**src/rtl/sfa_pkg.sv**
```systemverilog
// Shared constants, state type and the round-robin helper for the tile input arbiter.
package sfa_pkg;

   localparam logic [1:0] PORT_N      = 2'd0;
   localparam logic [1:0] PORT_E      = 2'd1;
   localparam logic [1:0] PORT_S      = 2'd2;
   localparam logic [1:0] PORT_W      = 2'd3;
   localparam int         CONF_RR_BIT = 2;

   typedef enum logic {
      ARB_IDLE,
      ARB_LOCKED
   } arb_state_t;

   // Returns {found, port}. The port is the first valid one found when scanning
   // upward from last+1, wrapping, with last itself checked at the very end.
   function automatic logic [2:0] rr_pick(input logic [1:0] last, input logic [3:0] valid);
      logic [2:0] result;
      logic [1:0] idx;
      result = 3'b000;
      for (int k = 4; k >= 1; k--) begin
         idx = last + 2'(k);
         if (valid[idx]) result = {1'b1, idx};
      end
      return result;
   endfunction

endpackage

```
**src/rtl/sfa_axis_skid.sv**
```systemverilog
// Two-entry AXI-Stream register slice. The upstream ready is a flop holding
// "not full", so nothing combinational runs from m_tready to s_tready.
module sfa_axis_skid #(
   parameter int DATA_WIDTH = 32
) (
   input  logic                  clock,
   input  logic                  reset,
   input  logic                  s_tvalid,
   input  logic [DATA_WIDTH-1:0] s_tdata,
   output logic                  s_tready,
   output logic                  m_tvalid,
   output logic [DATA_WIDTH-1:0] m_tdata,
   input  logic                  m_tready
);

   logic [1:0]            count;
   logic [1:0]            count_next;
   logic [DATA_WIDTH-1:0] head;
   logic [DATA_WIDTH-1:0] tail;
   logic                  push;
   logic                  pop;

   assign push     = s_tvalid & s_tready;
   assign pop      = m_tvalid & m_tready;
   assign m_tvalid = (count != 2'd0);
   assign m_tdata  = head;

   // Occupancy after this edge; a simultaneous push and pop leaves it unchanged.
   always_comb begin
      count_next = count;
      if (push && !pop) begin
         count_next = count + 2'd1;
      end else if (pop && !push) begin
         count_next = count - 2'd1;
      end
   end

   // Head always drives the output; the tail only holds the beat caught while stalled.
   always_ff @(posedge clock) begin
      if (reset) begin
         count    <= 2'd0;
         head     <= '0;
         tail     <= '0;
         s_tready <= 1'b0;
      end else begin
         count    <= count_next;
         s_tready <= (count_next != 2'd2);
         if (push && !pop) begin
            if (count == 2'd0) begin
               head <= s_tdata;
            end else begin
               tail <= s_tdata;
            end
         end else if (pop && !push) begin
            head <= tail;
         end else if (push && pop) begin
            if (count == 2'd1) begin
               head <= s_tdata;
            end else begin
               head <= tail;
               tail <= s_tdata;
            end
         end
      end
   end

endmodule

```
**src/rtl/sfa_in_arbiter.sv**
```systemverilog
// Tile input arbiter: merges the N/E/S/W streams onto one output, using either
// a fixed port or burst-granular round-robin, and drives the output through a skid slice.
module sfa_in_arbiter
   import sfa_pkg::*;
#(
   parameter int DATA_WIDTH = 32,
   parameter int BURST_LEN  = 16
) (
   input  logic                  ACLK,
   input  logic                  ARESET,
   input  logic [2:0]            CONF,
   input  logic                  sn_tvalid,
   input  logic [DATA_WIDTH-1:0] sn_tdata,
   output logic                  sn_tready,
   input  logic                  se_tvalid,
   input  logic [DATA_WIDTH-1:0] se_tdata,
   output logic                  se_tready,
   input  logic                  ss_tvalid,
   input  logic [DATA_WIDTH-1:0] ss_tdata,
   output logic                  ss_tready,
   input  logic                  sw_tvalid,
   input  logic [DATA_WIDTH-1:0] sw_tdata,
   output logic                  sw_tready,
   input  logic                  mo_tready,
   output logic                  mo_tvalid,
   output logic [DATA_WIDTH-1:0] mo_tdata,
   output logic [1:0]            grant,
   output logic                  busy
);

   localparam int              CNT_W    = $clog2(BURST_LEN);
   localparam logic [CNT_W-1:0] CNT_LAST = CNT_W'(BURST_LEN - 1);

   arb_state_t            state;
   logic [1:0]            grant_q;
   logic [1:0]            rr_last;
   logic                  rr_mode;
   logic [CNT_W-1:0]      beat_cnt;
   logic                  locked;
   logic [3:0]            in_valid;
   logic [DATA_WIDTH-1:0] in_data [4];
   logic                  sel_valid;
   logic [DATA_WIDTH-1:0] sel_data;
   logic [2:0]            rr_choice;
   logic                  pick_valid;
   logic [1:0]            pick_port;
   logic                  skid_ready;
   logic                  skid_in_valid;
   logic                  accept;
   logic                  release_burst;

   assign in_valid   = {sw_tvalid, ss_tvalid, se_tvalid, sn_tvalid};
   assign in_data[0] = sn_tdata;
   assign in_data[1] = se_tdata;
   assign in_data[2] = ss_tdata;
   assign in_data[3] = sw_tdata;

   assign locked        = (state == ARB_LOCKED);
   assign skid_in_valid = locked & sel_valid;
   assign accept        = locked & sel_valid & skid_ready;
   assign release_burst = locked & ((rr_mode & accept & (beat_cnt == CNT_LAST)) |
                                    (~sel_valid & skid_ready));

   assign sn_tready = locked & skid_ready & (grant_q == PORT_N);
   assign se_tready = locked & skid_ready & (grant_q == PORT_E);
   assign ss_tready = locked & skid_ready & (grant_q == PORT_S);
   assign sw_tready = locked & skid_ready & (grant_q == PORT_W);
   assign grant     = grant_q;
   assign busy      = locked;

   // Route the currently granted input towards the skid slice.
   always_comb begin
      sel_valid = in_valid[grant_q];
      sel_data  = in_data[grant_q];
   end

   // Candidate for the next grant: the configured port, or the next valid port after rr_last.
   always_comb begin
      rr_choice  = rr_pick(rr_last, in_valid);
      pick_port  = CONF[1:0];
      pick_valid = in_valid[CONF[1:0]];
      if (CONF[CONF_RR_BIT]) begin
         pick_port  = rr_choice[1:0];
         pick_valid = rr_choice[2];
      end
   end

   // Arbiter FSM: CONF is sampled only when a grant is made; a burst ends on its last beat or on a gap.
   always_ff @(posedge ACLK) begin
      if (ARESET) begin
         state    <= ARB_IDLE;
         grant_q  <= PORT_N;
         rr_last  <= PORT_W;
         rr_mode  <= 1'b0;
         beat_cnt <= '0;
      end else begin
         case (state)
            ARB_IDLE: begin
               if (pick_valid) begin
                  grant_q  <= pick_port;
                  rr_mode  <= CONF[CONF_RR_BIT];
                  beat_cnt <= '0;
                  state    <= ARB_LOCKED;
               end
            end
            ARB_LOCKED: begin
               if (accept) begin
                  beat_cnt <= beat_cnt + 1'b1;
               end
               if (release_burst) begin
                  rr_last <= grant_q;
                  state   <= ARB_IDLE;
               end
            end
            default: state <= ARB_IDLE;
         endcase
      end
   end

   sfa_axis_skid #(
      .DATA_WIDTH(DATA_WIDTH)
   ) u_skid (
      .clock   (ACLK),
      .reset   (ARESET),
      .s_tvalid(skid_in_valid),
      .s_tdata (sel_data),
      .s_tready(skid_ready),
      .m_tvalid(mo_tvalid),
      .m_tdata (mo_tdata),
      .m_tready(mo_tready)
   );

endmodule
```
**config.mk**
```make
export PLATFORM = ihp-sg13g2
export DESIGN_NAME = sfa_in_arbiter
export DESIGN_NICKNAME = d
export VERILOG_FILES = /design/src/rtl/sfa_pkg.sv /design/src/rtl/sfa_axis_skid.sv /design/src/rtl/sfa_in_arbiter.sv
export SDC_FILE = /design/constraint.sdc
export NUM_CORES = 1
export LEC_CHECK = 0
export BUFFER_PORTS_ARGS = -buffer_cell sg13g2_buf_1
export CAP_MARGIN = 20
export CORE_ASPECT_RATIO = 1.1
export CORE_MARGIN = 20
export CORE_UTILIZATION = 45
export CTS_BUF_LIST = sg13g2_buf_16
export DETAILED_ROUTE_END_ITERATION = 10
export GPL_TIMING_DRIVEN = 1
export HOLD_SLACK_MARGIN = 0.05
export PLACE_DENSITY_LB_ADDON = 0.15
export SYNTH_ARGS = -nofsm -noshare
export SYNTH_HDL_FRONTEND = slang
export SYNTH_HIERARCHICAL = 1
export SYNTH_SLANG_ARGS = --single-unit
```
**constraint.sdc**
```tcl
create_clock -name ACLK -period 1.6 [get_ports ACLK]
set_input_delay 0.4 -clock ACLK [delete_from_list [all_inputs] [get_ports ACLK]]
set_output_delay 0.4 -clock ACLK [all_outputs]
set_load 0.005 [all_outputs]
```
After elaboration in Yosys (flattened, before gate mapping)
Index checks and enable logic that the tools add are counted.
{"block": "word_totals", "ff_bits": 77, "latch_bits": 0, "ramBits": 0, "mem_bits_ro": 0, "inputBits": 138, "elab_cells": 104, "memories": 0}
{"block": "classes", "n_addsub": 6, "multipliers": 0, "div_mod_pow": 0, "magnitude_cmp": 7, "n_eq_ne": 12, "shifts": 0, "n_mux": 39, "bitwise_logic": 16, "n_reduce_logical": 15}
{"op": "$mux 32", "n": 12}
{"op": "$bmux 32 s2", "n": 1}
{"op": "$lt 2x3->1 const B", "n": 6}
{"op": "$and 1x1->1", "n": 12}
{"op": "$bmux 1 s2", "n": 6}
{"op": "$mux 3", "n": 4}
{"op": "$ne 2x2->1 const B", "n": 5}
{"op": "$mux 1", "n": 9}
{"op": "$mux 4", "n": 2}
{"op": "$pmux 4 s2", "n": 1}
{"op": "$reduce_and 2->1", "n": 4}
{"op": "$mux 2", "n": 3}
{"op": "$add 2x1->2 const B", "n": 2}
{"op": "$add 2x2->2 const B", "n": 2}
{"op": "$add 4x1->4 const B", "n": 1}
{"op": "$eq 2x1->1 const B", "n": 2}
{"op": "$eq 2x2->1 const B", "n": 2}
{"op": "$eq 4x4->1 const B", "n": 1}
{"op": "$logic_not 2->1", "n": 2}
{"op": "$ne 2x1->1 const B", "n": 2}
{"op": "$reduce_and 4->1", "n": 1}
{"op": "$reduce_bool 2->1", "n": 2}
{"op": "$ge 3x3->1 const B", "n": 1}
{"op": "$logic_and 1x1->1", "n": 3}
{"op": "7 further kinds", "n": 9}

Logic depth before layout (Yosys ltp)
Gate-level depths: netlist of the first run.
{"block": "depth", "word_depth": 10, "ltp_mapped": 9, "mapped_depth_nobuf": 6}

Hierarchy
The synthesis of the first run kept the hierarchy.
{"mod": "sfa_axis_skid", "n_inst": 1, "cells_each": 387, "area_each_um2": 6301.4, "seq_area_each_um2": 3282.2}
{"mod": "sfa_in_arbiter", "n_inst": 1, "cells_each": 128, "area_each_um2": 2563.7, "seq_area_each_um2": 489.9}

Worst setup path after synthesis of the first run
Ideal clock, no wire load.
{"block": "synth_timing", "kind": "input-to-reg", "from": "input sw_tvalid", "to": "register u_skid.head[0] (netlist: u_skid/m_tdata[0])", "arrival_ns": 1.382, "required_ns": 1.462, "setup_slack_ns": 0.080, "cell_stages": 8, "n_path_buf": 2, "path_cell_list": "buf_8 > mux4_1 > and2_1 > nand2_2 > nor2_2 > buf_8 > o21ai_1 > a221oi_1"}
{"block": "synth_via", "elab_chain_len": 8, "elab_cells_between_ends": 13, "classes_between": "1 x eq/ne; 4 x mux; 2 x bitwise; 6 x reduce/logical"}
{"item": "start: declaration", "line_no": "sfa_in_arbiter.sv:21", "rtl": "input logic sw_tvalid,"}
{"item": "$bmux 1 s2 *", "line_no": "sfa_in_arbiter.sv:73", "rtl": "sel_valid = in_valid[grant_q];"}
{"item": "$mux 1 (implied by the code) *", "line_no": "sfa_in_arbiter.sv:73"}
{"item": "$and 1x1->1 *", "line_no": "sfa_in_arbiter.sv:59", "rtl": "assign skid_in_valid = locked & sel_valid;"}
{"item": "net skid_in_valid", "line_no": "sfa_in_arbiter.sv:48", "rtl": "logic skid_in_valid;"}
{"item": "$and 1x1->1 *", "line_no": "sfa_axis_skid.sv:23", "rtl": "assign push = s_tvalid & s_tready;"}
{"item": "$logic_not 1->1", "line_no": "sfa_axis_skid.sv:54", "rtl": "end else if (pop && !push) begin"}
{"item": "$logic_and 1x1->1", "line_no": "sfa_axis_skid.sv:54"}
{"item": "$reduce_bool 3->1 (no line) / $mux 32 (equally long branches)"}
{"item": "$reduce_and 2->1 (no line) / $mux 32 (equally long branches)"}
{"item": "end signal: assignment", "line_no": "sfa_axis_skid.sv:55", "rtl": "head <= tail;"}
{"item": "end signal: assignment", "line_no": "sfa_axis_skid.sv:58", "rtl": "head <= s_tdata;"}
{"item": "end signal: assignment", "line_no": "sfa_axis_skid.sv:60", "rtl": "head <= tail;"}
{"item": "end: declaration", "line_no": "sfa_axis_skid.sv:18", "rtl": "logic [DATA_WIDTH-1:0] head;"}
Mark *: on every way through the listed nets, which the timed path passes. The rest lies on a longest branch. The select of a mux whose other input is x is not followed.
A chain may end at the register's enable or synchronous reset.

Worst setup path in the final report of the first run
{"block": "layout_timing", "from": "input se_tvalid", "to": "register u_skid.head[1] (netlist: u_skid/m_tdata[1])"}
{"block": "layout_via", "elab_chain_len": 8, "elab_cells_between_ends": 13, "classes_between": "1 x eq/ne; 4 x mux; 2 x bitwise; 6 x reduce/logical"}
{"item": "start: declaration", "line_no": "sfa_in_arbiter.sv:15", "rtl": "input logic se_tvalid,"}
{"item": "$bmux 1 s2 *", "line_no": "sfa_in_arbiter.sv:73"}
{"item": "$mux 1 (implied by the code) *", "line_no": "sfa_in_arbiter.sv:73"}
{"item": "$and 1x1->1 *", "line_no": "sfa_in_arbiter.sv:59"}
{"item": "net skid_in_valid", "line_no": "sfa_in_arbiter.sv:48"}
{"item": "$and 1x1->1 *", "line_no": "sfa_axis_skid.sv:23"}
{"item": "$logic_not 1->1", "line_no": "sfa_axis_skid.sv:54"}
{"item": "$logic_and 1x1->1", "line_no": "sfa_axis_skid.sv:54"}
{"item": "$reduce_bool 3->1 (no line) / $mux 32 (equally long branches)"}
{"item": "$reduce_and 2->1 (no line) / $mux 32 (equally long branches)"}
Marks and branches as above.

==> reports/results.txt, run 1 <==
Run status -> finished with violations
Failing checks -> max-fanout violations
Hold_ws -> 0.292 ns
Starting Density -> 46.3%
Area Growth Syn to Fin -> 30.6%
#FFs+latches synth -> 77
Fill count -> 1061
Tightest Pin Transition -> 0.436 ns
Detailed-route DRC error count -> 0
Htree depth -> 4
Min-delay worst type -> flip-flop to flip-flop
Final setup vio count -> 0
Via density -> 5.61
CTS Buffer Depth -> 2
Area used by multi-input combinational logic -> 0.00428 mm2
Worst-skew pair later-pin latency -> 0.21 ns
Post-synthesis sequential area ratio -> 42.6%
Die H -> 187 um
Worst hold start -> u_skid/tail[9]
Maximum vdd drop -> 16.8 mV
Drt pass-1 iters -> 4
FF/Latch Area -> 0.00377 mm2
Predominant post-synthesis flop cell -> dfrbpq_1
Crit path max fanout -> 8
Clk_skew -> 0.00492 ns
Final non-filler cell area -> 0.0116 mm2
Reg2reg setup slack -> 0.07 ns
Leak -> 0.527 uW
Crit path time final -> 1.53 ns
CP Launch Type -> primary input
# Max-Cap Violations -> 0
Placement Rows -> 38
Critical path class -> primary input to flip-flop
# clock sinks -> 77
Tap cell count -> 0
GRT overflow -> 0
CTS root buffer -> buf_16
Buffers on Ports -> 177
Placed Area -> 0.0108 mm2
CTS buffer count -> 17
Io pins -> 178
Share of layout cells above drive strength 1 -> 6.00%
Fin util -> 60.4%
Die W -> 174 um
Core Region -> 0.0192 mm2
Critical Path Sink Type -> flip-flop
Worst path cell trace -> buf_1 -> mux4_1 -> and2_1 -> nand2_2 -> nor2_2 -> buf_1 -> o21ai_1 -> a221oi_1
Final max-slew violation count -> 0
CTS tree -> done
Most frequent cells in the layout -> buf_1, dfrbpq_1, tiehi
Hold Fails Final Rpt -> 0
RSZ-0062 raised after global routing -> no
Pwr Density -> 492 mW/mm2
DR iter-0 viols -> 297
Worst-path clk slew -> 0.02 ns
Total die area -> 0.0325 mm2
Gr usage total -> 8.78%
Initial antenna violation count -> 0
Synth Cell Area -> 0.00887 mm2
CP most frequent cell -> buf_1
Relative slew margins -> 82.6%
Detail Route Antenna Nets -> 0
RR Endpoint -> u_skid/m_tdata[1]
Routability cong. -> 0.603
WHS Path Cells -> 2
Delay of the slowest cell on the worst path -> 0.24 ns
Hold Path End -> u_skid/tail[9]
Syn_area_per_cell -> 17.2 um2
Crit-path slowest cell -> buf_1
FMAX -> 654 MHz
Post-Route WL -> 21100 um
Ant. Diodes -> 0
Vias after detailed routing -> 4584
Synthesis warning total -> 4
DP HPWL -> 17600 um
R2R depth -> 7
Tcrit/Tclk final -> 95.6%
Vias in the first global route -> 4706
Critical path data arrival time -> 1.60 ns
First-pass GRT wire length -> 32800 um
Fin nets -> 954
Cells after Synth -> 515
Worst reg2reg startpoint -> grant[1]
Commonest non-fill, non-tap cell in the layout -> buf_1
Routed WL per cell -> 25.8 um
Netlist cell types -> 34
Max-fanout violation count -> 1
CP required -> 1.67 ns
Pin count of the biggest net entering global routing -> 17
[state kept, by name, summed over array words and instances, names as in the netlist]
register and cells:
rr_last 2, rr_mode 1, beat_cnt 4, u_skid/count 2
u_skid/m_tdata 32, busy 1, grant 2, u_skid/tail 32
u_skid/s_tready 1
[logic make-up (layout without fill, tap and decap cells)]
group	Yosys count	in the layout	share of synthesized area, %
and+or+nand+nor	150	150	14.1
AOI/OAI and AO/OA	159	159	18.7
xor gates and xnor gates	3	3	0.491
muxes	36	36	15.0
other	2	77	0.164
buffers and inverters	88	315	9.03
DFF	77	77	42.6
[per-stage QoR]
stage | setup TNS [ns] | total power [uW] | worst slack [ns] | cells
after floorplan | 0 | 3300 | 0.0800 | 590
after global placement | -0.381 | 3540 | -0.0419 | 797
after detailed placement | -2.42 | 3560 | -0.109 | 797
after CTS | 0 | 5740 | 0.112 | 817
after global routing | 0 | 5890 | 0.00247 | 817
final | 0 | 5700 | 0.0711 | 817
[worst max path at each step]
| stage | slack (ns) | cells past startpoint | startpoint | endpoint |
|---|---|---|---|---|
| finish | 0.07 | 8 | se_tvalid | u_skid/m_tdata[1] |
| global route | 0.002 | 7 | grant[1] | u_skid/m_tdata[1] |
| floorplan | 0.08 | 8 | sw_tvalid | u_skid/m_tdata[0] |
| global placement | -0.04 | 9 | sw_tvalid | u_skid/m_tdata[24] |
| detailed placement | -0.11 | 8 | se_tvalid | u_skid/m_tdata[1] |
| CTS | 0.11 | 7 | grant[1] | u_skid/m_tdata[1] |
[final cells by class]
type,count,share of cell area (%)
Clock inverter,3,0.141
Inverter,41,1.93
Timing Repair Buffer,254,16.9
Clock buffer,17,6.66
Tie cell,77,4.83
Sequential cell,77,32.6
Multi-Input combinational cell,348,37.0
[metal layers]
| layer | routed length [um] | up-vias | global-route usage [%] |
|---|---|---|---|
| Metal5 | 6 | - | 0 |
| Metal3 | 8910 | 101 | 13.1 |
| Metal1 | - | 2468 | - |
| Metal4 | 549 | 2 | 0.0138 |
| Metal2 | 11600 | 2013 | 23.1 |
[worst max-delay path: cells and delay by family]
| kind | cells | cell delay (ns) |
|---|---|---|
| AND/OR/NAND/NOR | 3 | 0.44 |
| multiplexers | 1 | 0.19 |
| AO/OA/AOI/OAI | 2 | 0.26 |
| buffers and inverters | 2 | 0.30 |
[synth_stat cells, types with 2 or more instances]
cell type | number | area (um2)
a22oi_1 | 2 | 21.7
inv_1 | 41 | 223
nor2b_1 | 5 | 45.4
and2_1 | 35 | 318
buf_4 | 3 | 43.5
buf_8 | 12 | 283
nor3_1 | 7 | 63.5
o21ai_1 | 42 | 381
nor2_1 | 13 | 94.3
buf_2 | 10 | 90.7
nand4_1 | 3 | 32.7
mux4_1 | 34 | 1300
nand3_1 | 2 | 18.1
a221oi_1 | 35 | 508
nand3b_1 | 3 | 38.1
nand2_1 | 71 | 515
a21oi_1 | 76 | 689
buf_1 | 22 | 160
a21o_1 | 2 | 25.4
dfrbpq_1 | 77 | 3770
tiehi | 2 | 14.5
a21oi_2 | 2 | 29.0
xor2_1 | 2 | 29.0
nand2b_1 | 4 | 36.3
[power by group]
group	switching, uW	internal, uW
combinational	395	382
sequential	33.7	2730
clock	625	1540
total	1050	4640
[what timing repair did]
| action | CTS | global route |
|---|---|---|
| gates resized for setup | 0 | 1 |
| endpoints found under the setup margin | 0 | 1 |
| setup buffers | 0 | 0 |
| hold buffers | 0 | 0 |
No activity file was read; power rests on OpenSTA's default activity.
==> run 2, diff against run 1 <==
==> constraint.sdc (replaced) <==
create_clock -name ACLK -period 1.5 [get_ports ACLK]
set_input_delay 0.375 -clock ACLK [delete_from_list [all_inputs] [get_ports ACLK]]
set_output_delay 0.375 -clock ACLK [all_outputs]
set_load 0.005 [all_outputs]
==> run 2 against run 1 <==
The run still ends with max-fanout violations unresolved. Largest cell class unchanged. Highest routed layer unchanged. Sequential share of layout area fell by 0.45 points. Clock skew rose by 0.0032 ns. Cell count rose by 0.61%. Sequential power rose by 7%. Largest power group unchanged.
==> reports/results.txt, run 2 (synthesis gave the netlist of run 1 again) <==
CTS tree -> done (unchanged)
Clk_skew -> 0.00813 ns (was 0.00492 ns)
CP endpoint -> u_skid/m_tdata[17] (was u_skid/m_tdata[1])
Tcrit/Tclk final -> 94.8%
RR Endpoint -> u_skid/m_tdata[17] (was u_skid/m_tdata[1])
Fin util -> 61.2% (was 60.4%)
Max-fanout violation count -> 1 (unchanged)
Tightest Pin Transition -> 0.377 ns (was 0.436 ns)
Final non-filler cell area -> 0.0117 mm2 (was 0.0116 mm2)
Relative slew margins -> 85.0% (was 82.6%)
Worst-skew pair later-pin latency -> 0.22 ns (was 0.21 ns)
Buffers on Ports -> 177 (unchanged)
Critical Path Sink Type -> flip-flop (unchanged)
Routability cong. -> 0.608 (was 0.603)
Crit path time final -> 1.42 ns
DR iter-0 viols -> 200 (was 297)
# Max-Cap Violations -> 0 (unchanged)
Htree depth -> 4 (unchanged)
Drt pass-1 iters -> 5 (was 4)
Critical path class -> flip-flop to flip-flop (was primary input to flip-flop)
Area Growth Syn to Fin -> 32.4% (was 30.6%)
DP HPWL -> 17700 um (was 17600 um)
Gr usage total -> 8.62% (was 8.78%)
Pin count of the biggest net entering global routing -> 17 (unchanged)
Pwr Density -> 521 mW/mm2 (was 492 mW/mm2)
Setup total negative slack -> 0 ns (unchanged)
Starting Density -> 46.3% (unchanged)
Via density -> 5.75 (was 5.61)
Vias after detailed routing -> 4730 (was 4584)
Switching pwr -> 1140 uW (was 1050 uW)
Detail Route Antenna Nets -> 0 (unchanged)
Detailed-route DRC error count -> 0 (unchanged)
Share of layout cells above drive strength 1 -> 7.42% (was 6.00%)
Tap cell count -> 0 (unchanged)
Worst-path clk slew -> 0.02 ns (about the same)
PostCTS Resize Cnt -> 0 (unchanged)
Area used by multi-input combinational logic -> 0.00428 mm2 (unchanged)
FF/Latch Area -> 0.00377 mm2 (unchanged)
Critical path data arrival time -> 1.49 ns (was 1.60 ns)
First-pass GRT wire length -> 32200 um (was 32800 um)
Routed WL per cell -> 25.6 um (was 25.8 um)
CTS buffer count -> 17 (unchanged)
CP required -> 1.56 ns (was 1.67 ns)
Worst reg2reg startpoint -> grant[1] (unchanged)
Flop pwr share -> 48.2% (was 48.4%)
FMAX -> 703 MHz
Hold Fails Final Rpt -> 0 (unchanged)
Clock power frac -> 37.9% (about the same)
Die H -> 187 um (unchanged)
Crit path max fanout -> 8 (unchanged)
Run status -> finished with violations (unchanged)
Commonest non-fill, non-tap cell in the layout -> buf_1 (unchanged)
CP Launch Type -> flip-flop (was primary input)
# clock sinks -> 77 (unchanged)
CTS Buffer Depth -> 2 (unchanged)
Most frequent cells in the layout -> buf_1, dfrbpq_1, tiehi (unchanged)
Sw frac -> 18.6% (was 18.5%)
Core Region -> 0.0192 mm2 (unchanged)
Ant. Diodes -> 0 (unchanged)
Fin nets -> 959 (was 954)
Critical Path Start -> grant[1] (was se_tvalid)
Setup Buffers After CTS -> 0 (unchanged)
Initial antenna violation count -> 0 (unchanged)
Placed Area -> 0.0109 mm2 (was 0.0108 mm2)
Non-Filler Instances -> 822 (was 817)
CTS root buffer -> buf_16 (unchanged)
Maximum vdd drop -> 9.29 mV (was 16.8 mV)
Placement Rows -> 38 (unchanged)
Post-CTS Hold Fix Bufs -> 0 (unchanged)
Internal power -> 4980 uW (was 4640 uW)
Final max-slew violation count -> 0 (unchanged)
Final setup vio count -> 0 (unchanged)
Placed cells -> 802 (was 797)
Total die area -> 0.0325 mm2 (unchanged)
Post-Route WL -> 21100 um (about the same)
Fill count -> 1010 (was 1061)
Die W -> 174 um (unchanged)
Leak -> 0.529 uW (was 0.527 uW)
RSZ-0062 raised after global routing -> no (unchanged)
Min-delay worst type -> flip-flop to flip-flop (unchanged)
GRT overflow -> 0 (unchanged)
Io pins -> 178 (unchanged)
R2R depth -> 5 (was 7)
Vias in the first global route -> 4701 (was 4706)
Failing checks -> max-fanout violations (unchanged)
Reg2reg setup slack -> 0.08 ns (was 0.07 ns)
Combinational power share -> 13.9% (was 13.6%)
[run 2: changes by cell type in the layout (fill, tap and decap cells not counted), sizes merged]
cell | previous run | this run
buf | 271 | 276
[run 2: metrics by stage]
step | setup slack [ns] | hold slack (ns) | total power (uW)
after floorplan | 0.00501 | 0.277 | 3520
after global routing | 0.00399 | 0.303 | 6310
after global placement | -0.0575 | 0.282 | 3790
after detailed placement | -0.133 | 0.289 | 3820
final | 0.0775 | 0.295 | 6110
after CTS | 0.0590 | 0.295 | 6150
[run 2: worst min path at each step]
stage                     from               to  cells after the start
3_5_place_dp    u_skid/tail[9]   u_skid/tail[9]                      2
2_1_floorplan   u_skid/tail[0]   u_skid/tail[0]                      2
3_3_place_gp   u_skid/tail[21]  u_skid/tail[21]                      2
6_report        u_skid/tail[9]   u_skid/tail[9]                      2
4_1_cts         u_skid/tail[9]   u_skid/tail[9]                      2
5_1_grt         u_skid/tail[5]   u_skid/tail[5]                      2
[run 2: per-layer routing]
layer	part of all wire [%]	vias up	GRT usage [%]	routed length, um
Metal3	42	136	12.8	8820
Metal1	-	2475	-	-
Metal4	3.4	2	0.0827	719
Metal2	55	2117	22.8	11500
Metal5	0.019	-	0	4
[run 2: worst max-delay path: stages, from the launching register on]
cell      delay [ns]
dfrbpq_1        0.21
buf_2           0.21
buf_1           0.36
mux4_1          0.29
o21ai_1         0.06
a221oi_1        0.13
[run 2: area by class of cell]
cell class / instances / area share (%)
flip-flops and latches: 77 / 32.1
multi-input cells: 348 / 36.5
clock inverters: 3 / 0.139
tie cells: 77 / 4.76
repair buffers: 259 / 18.0
inverters: 41 / 1.90
clock buffers: 17 / 6.57
[run 2: power by group through the flow]
stage	sequential, uW	combinational (uW)	clock (uW)
after floorplan	2960	556	0
after global placement	2970	827	0
after detailed placement	2970	849	0
after CTS	2950	852	2350
after global routing	2960	928	2430
final	2950	849	2320
==> run 3, diff against run 2 <==
--- a/config.mk
+++ b/config.mk
@@ -5,16 +5,17 @@
 export SDC_FILE = /design/constraint.sdc
 export NUM_CORES = 1
 export LEC_CHECK = 0
-export BUFFER_PORTS_ARGS = -buffer_cell sg13g2_buf_1
 export CAP_MARGIN = 20
 export CORE_ASPECT_RATIO = 1.1
 export CORE_MARGIN = 20
 export CORE_UTILIZATION = 45
 export CTS_BUF_LIST = sg13g2_buf_16
 export DETAILED_ROUTE_END_ITERATION = 10
+export DONT_BUFFER_PORTS = 1
 export GPL_TIMING_DRIVEN = 1
 export HOLD_SLACK_MARGIN = 0.05
 export PLACE_DENSITY_LB_ADDON = 0.15
+export RECOVER_POWER = 100
 export SYNTH_ARGS = -nofsm -noshare
 export SYNTH_HDL_FRONTEND = slang
 export SYNTH_HIERARCHICAL = 1
==> run 3 against run 2 <==
The run still ends with max-fanout violations unresolved. Largest power group unchanged. Clock power is essentially flat. Core utilization down 6.7 points. Highest routed layer is now Metal4. Clock skew fell by 0.0049 ns. Routed wire length fell by 9.3%. Count of clock-buffer cells in the layout did not move. Critical path depth rose by 4. Non-clock buffer count decreased by 194. Worst hold slack worse by 0.070 ns. Combinational power down 19%. Largest cell class unchanged. First-iteration DRC count up 7.5%. Register-to-register slack gained 0.03 ns.
==> reports/results.txt, run 3 (synthesis gave the netlist of run 1 again) <==
Setup total negative slack -> 0 ns (unchanged)
First-pass GRT wire length -> 29300 um (was 32200 um)
Design Power -> 5960 uW (was 6110 uW)
Setup Buffers After CTS -> 0 (unchanged)
FMAX -> 716 MHz (was 703 MHz)
Run status -> finished with violations (unchanged)
Tightest Pin Transition -> 0.269 ns (was 0.377 ns)
WL Metal4 -> 178 um (was 719 um)
Io pins -> 178 (unchanged)
Critical path data arrival time -> 1.48 ns (was 1.49 ns)
Starting Density -> 46.3% (unchanged)
Die W -> 174 um (unchanged)
Maximum vdd drop -> 11.8 mV (was 9.29 mV)
Die H -> 187 um (unchanged)
Leak -> 0.599 uW (was 0.529 uW)
CTS buffer count -> 17 (unchanged)
Drt pass-1 iters -> 4 (was 5)
DR WL Metal3 -> 8630 um (was 8820 um)
Pwr Density -> 570 mW/mm2 (was 521 mW/mm2)
Non-Filler Instances -> 628 (was 822)
Share of layout cells above drive strength 1 -> 10.7% (was 7.42%)
Routability cong. -> 0.627 (was 0.608)
GRT overflow -> 0 (unchanged)
Total die area -> 0.0325 mm2 (unchanged)
Htree depth -> 4 (unchanged)
Final setup vio count -> 0 (unchanged)
Max-fanout violation count -> 1 (unchanged)
Via density -> 6.25 (was 5.75)
Buffers on Ports -> 0 (was 177)
Worst-path clk slew -> 0.02 ns (about the same)
Failing checks -> max-fanout violations (unchanged)
Area Growth Syn to Fin -> 18.0% (was 32.4%)
Critical Path Sink Type -> flip-flop (unchanged)
CTS tree -> done (unchanged)
CP required -> 1.58 ns (was 1.56 ns)
Pin count of the biggest net entering global routing -> 81 (was 17)
Top Metal Used -> Metal4 (was Metal5)
Hold Fails Final Rpt -> 0 (unchanged)
Initial antenna violation count -> 0 (unchanged)
CP Launch Type -> flip-flop (unchanged)
Routed WL per cell -> 30.4 um (was 25.6 um)
Most frequent cells in the layout -> dfrbpq_1, tiehi, a21oi_1 (was buf_1, dfrbpq_1, tiehi)
Critical path class -> flip-flop to flip-flop (unchanged)
RSZ-0062 raised after global routing -> no (unchanged)
Crit path time final -> 1.40 ns (was 1.42 ns)
Worst-skew pair later-pin latency -> 0.21 ns (was 0.22 ns)
# Max-Cap Violations -> 0 (unchanged)
Placed cells -> 608 (was 802)
Metal2 wire length -> 10300 um (was 11500 um)
Crit path max fanout -> 8 (unchanged)
Vias after detailed routing -> 3925 (was 4730)
PostCTS Resize Cnt -> 1 (was 0)
Vias in the first global route -> 4180 (was 4701)
Tcrit/Tclk final -> 93.1% (was 94.8%)
Fin util -> 54.6% (was 61.2%)
CTS root buffer -> buf_16 (unchanged)
Clk_skew -> 0.00319 ns (was 0.00813 ns)
Relative slew margins -> 89.3% (was 85.0%)
Detailed-route DRC error count -> 0 (unchanged)
# clock sinks -> 77 (unchanged)
Ant. Diodes -> 0 (unchanged)
Final max-slew violation count -> 0 (unchanged)
DP HPWL -> 15200 um (was 17700 um)
DR iter-0 viols -> 215 (was 200)
Gr usage total -> 7.93% (was 8.62%)
Placement Rows -> 38 (unchanged)
Fin nets -> 765 (was 959)
Tap cell count -> 0 (unchanged)
CTS Buffer Depth -> 2 (unchanged)
Post-CTS Hold Fix Bufs -> 0 (unchanged)
Core Region -> 0.0192 mm2 (unchanged)
Min-delay worst type -> primary input to flip-flop (was flip-flop to flip-flop)
Detail Route Antenna Nets -> 0 (unchanged)
Post-Route WL -> 19100 um (was 21100 um)
[run 3: cell count changes in the layout (fill, tap and decap cells not counted)]
cell    previous run  this run
buf_4              3         8
a21o_1             2         1
or2_2              1         0
buf_8              8        17
buf_16            18        17
buf_2             25        18
or2_1              0         1
buf_1            222        22
a21o_2             0         1
[run 3: where the power goes]
part	switching [uW]	internal, uW
Combinational	326	358
Sequential	55.1	2910
Clock	678	1640
[run 3: worst max-delay path, stage by stage (launching register included)]
cell and delay [ns]:
dfrbpq_1 0.22, mux4_1 0.26, and2_1 0.10, nand2_2 0.07
buf_2 0.11, a21o_1 0.10, buf_1 0.12, buf_2 0.15
nand2_1 0.07, a21oi_1 0.08
[run 3: path summary, 6_finish.rpt]
check	from	end	slack (ns)	cells past startpoint
worst max-delay path	grant[1]	u_skid/tail[2]	0.10	9
worst min-delay path	ARESET	rr_mode	0.22	1
worst max register to register	grant[1]	u_skid/tail[2]	0.10	9
worst min register to register	u_skid/tail[19]	u_skid/tail[19]	0.29	2
[run 3: routing by layer]
metal	up-vias	GRT usage (%)
Metal4	0	0.0827
Metal1	2099	-
Metal3	52	12.7
Metal5	-	0
Metal2	1774	19.7
[run 3: layout make-up]
type,instances,area [um2]
clock buffer,17,771
multi-input combinational,348,4280
clock inverter,3,16.3
fill,1090,8710
inverter,41,223
sequential,77,3770
tie,77,559
timing repair buffer,65,840
[run 3: through the flow]
step                cell area [um2]  hold slack [ns]  setup WS [ns]
global route                  10500            0.229         0.0249
floorplan                      9410            0.277        0.00501
detailed placement             9680            0.288       -0.00813
CTS                           10500            0.234         0.0503
finish                        10500            0.225          0.103
global placement               9680            0.283         0.0251
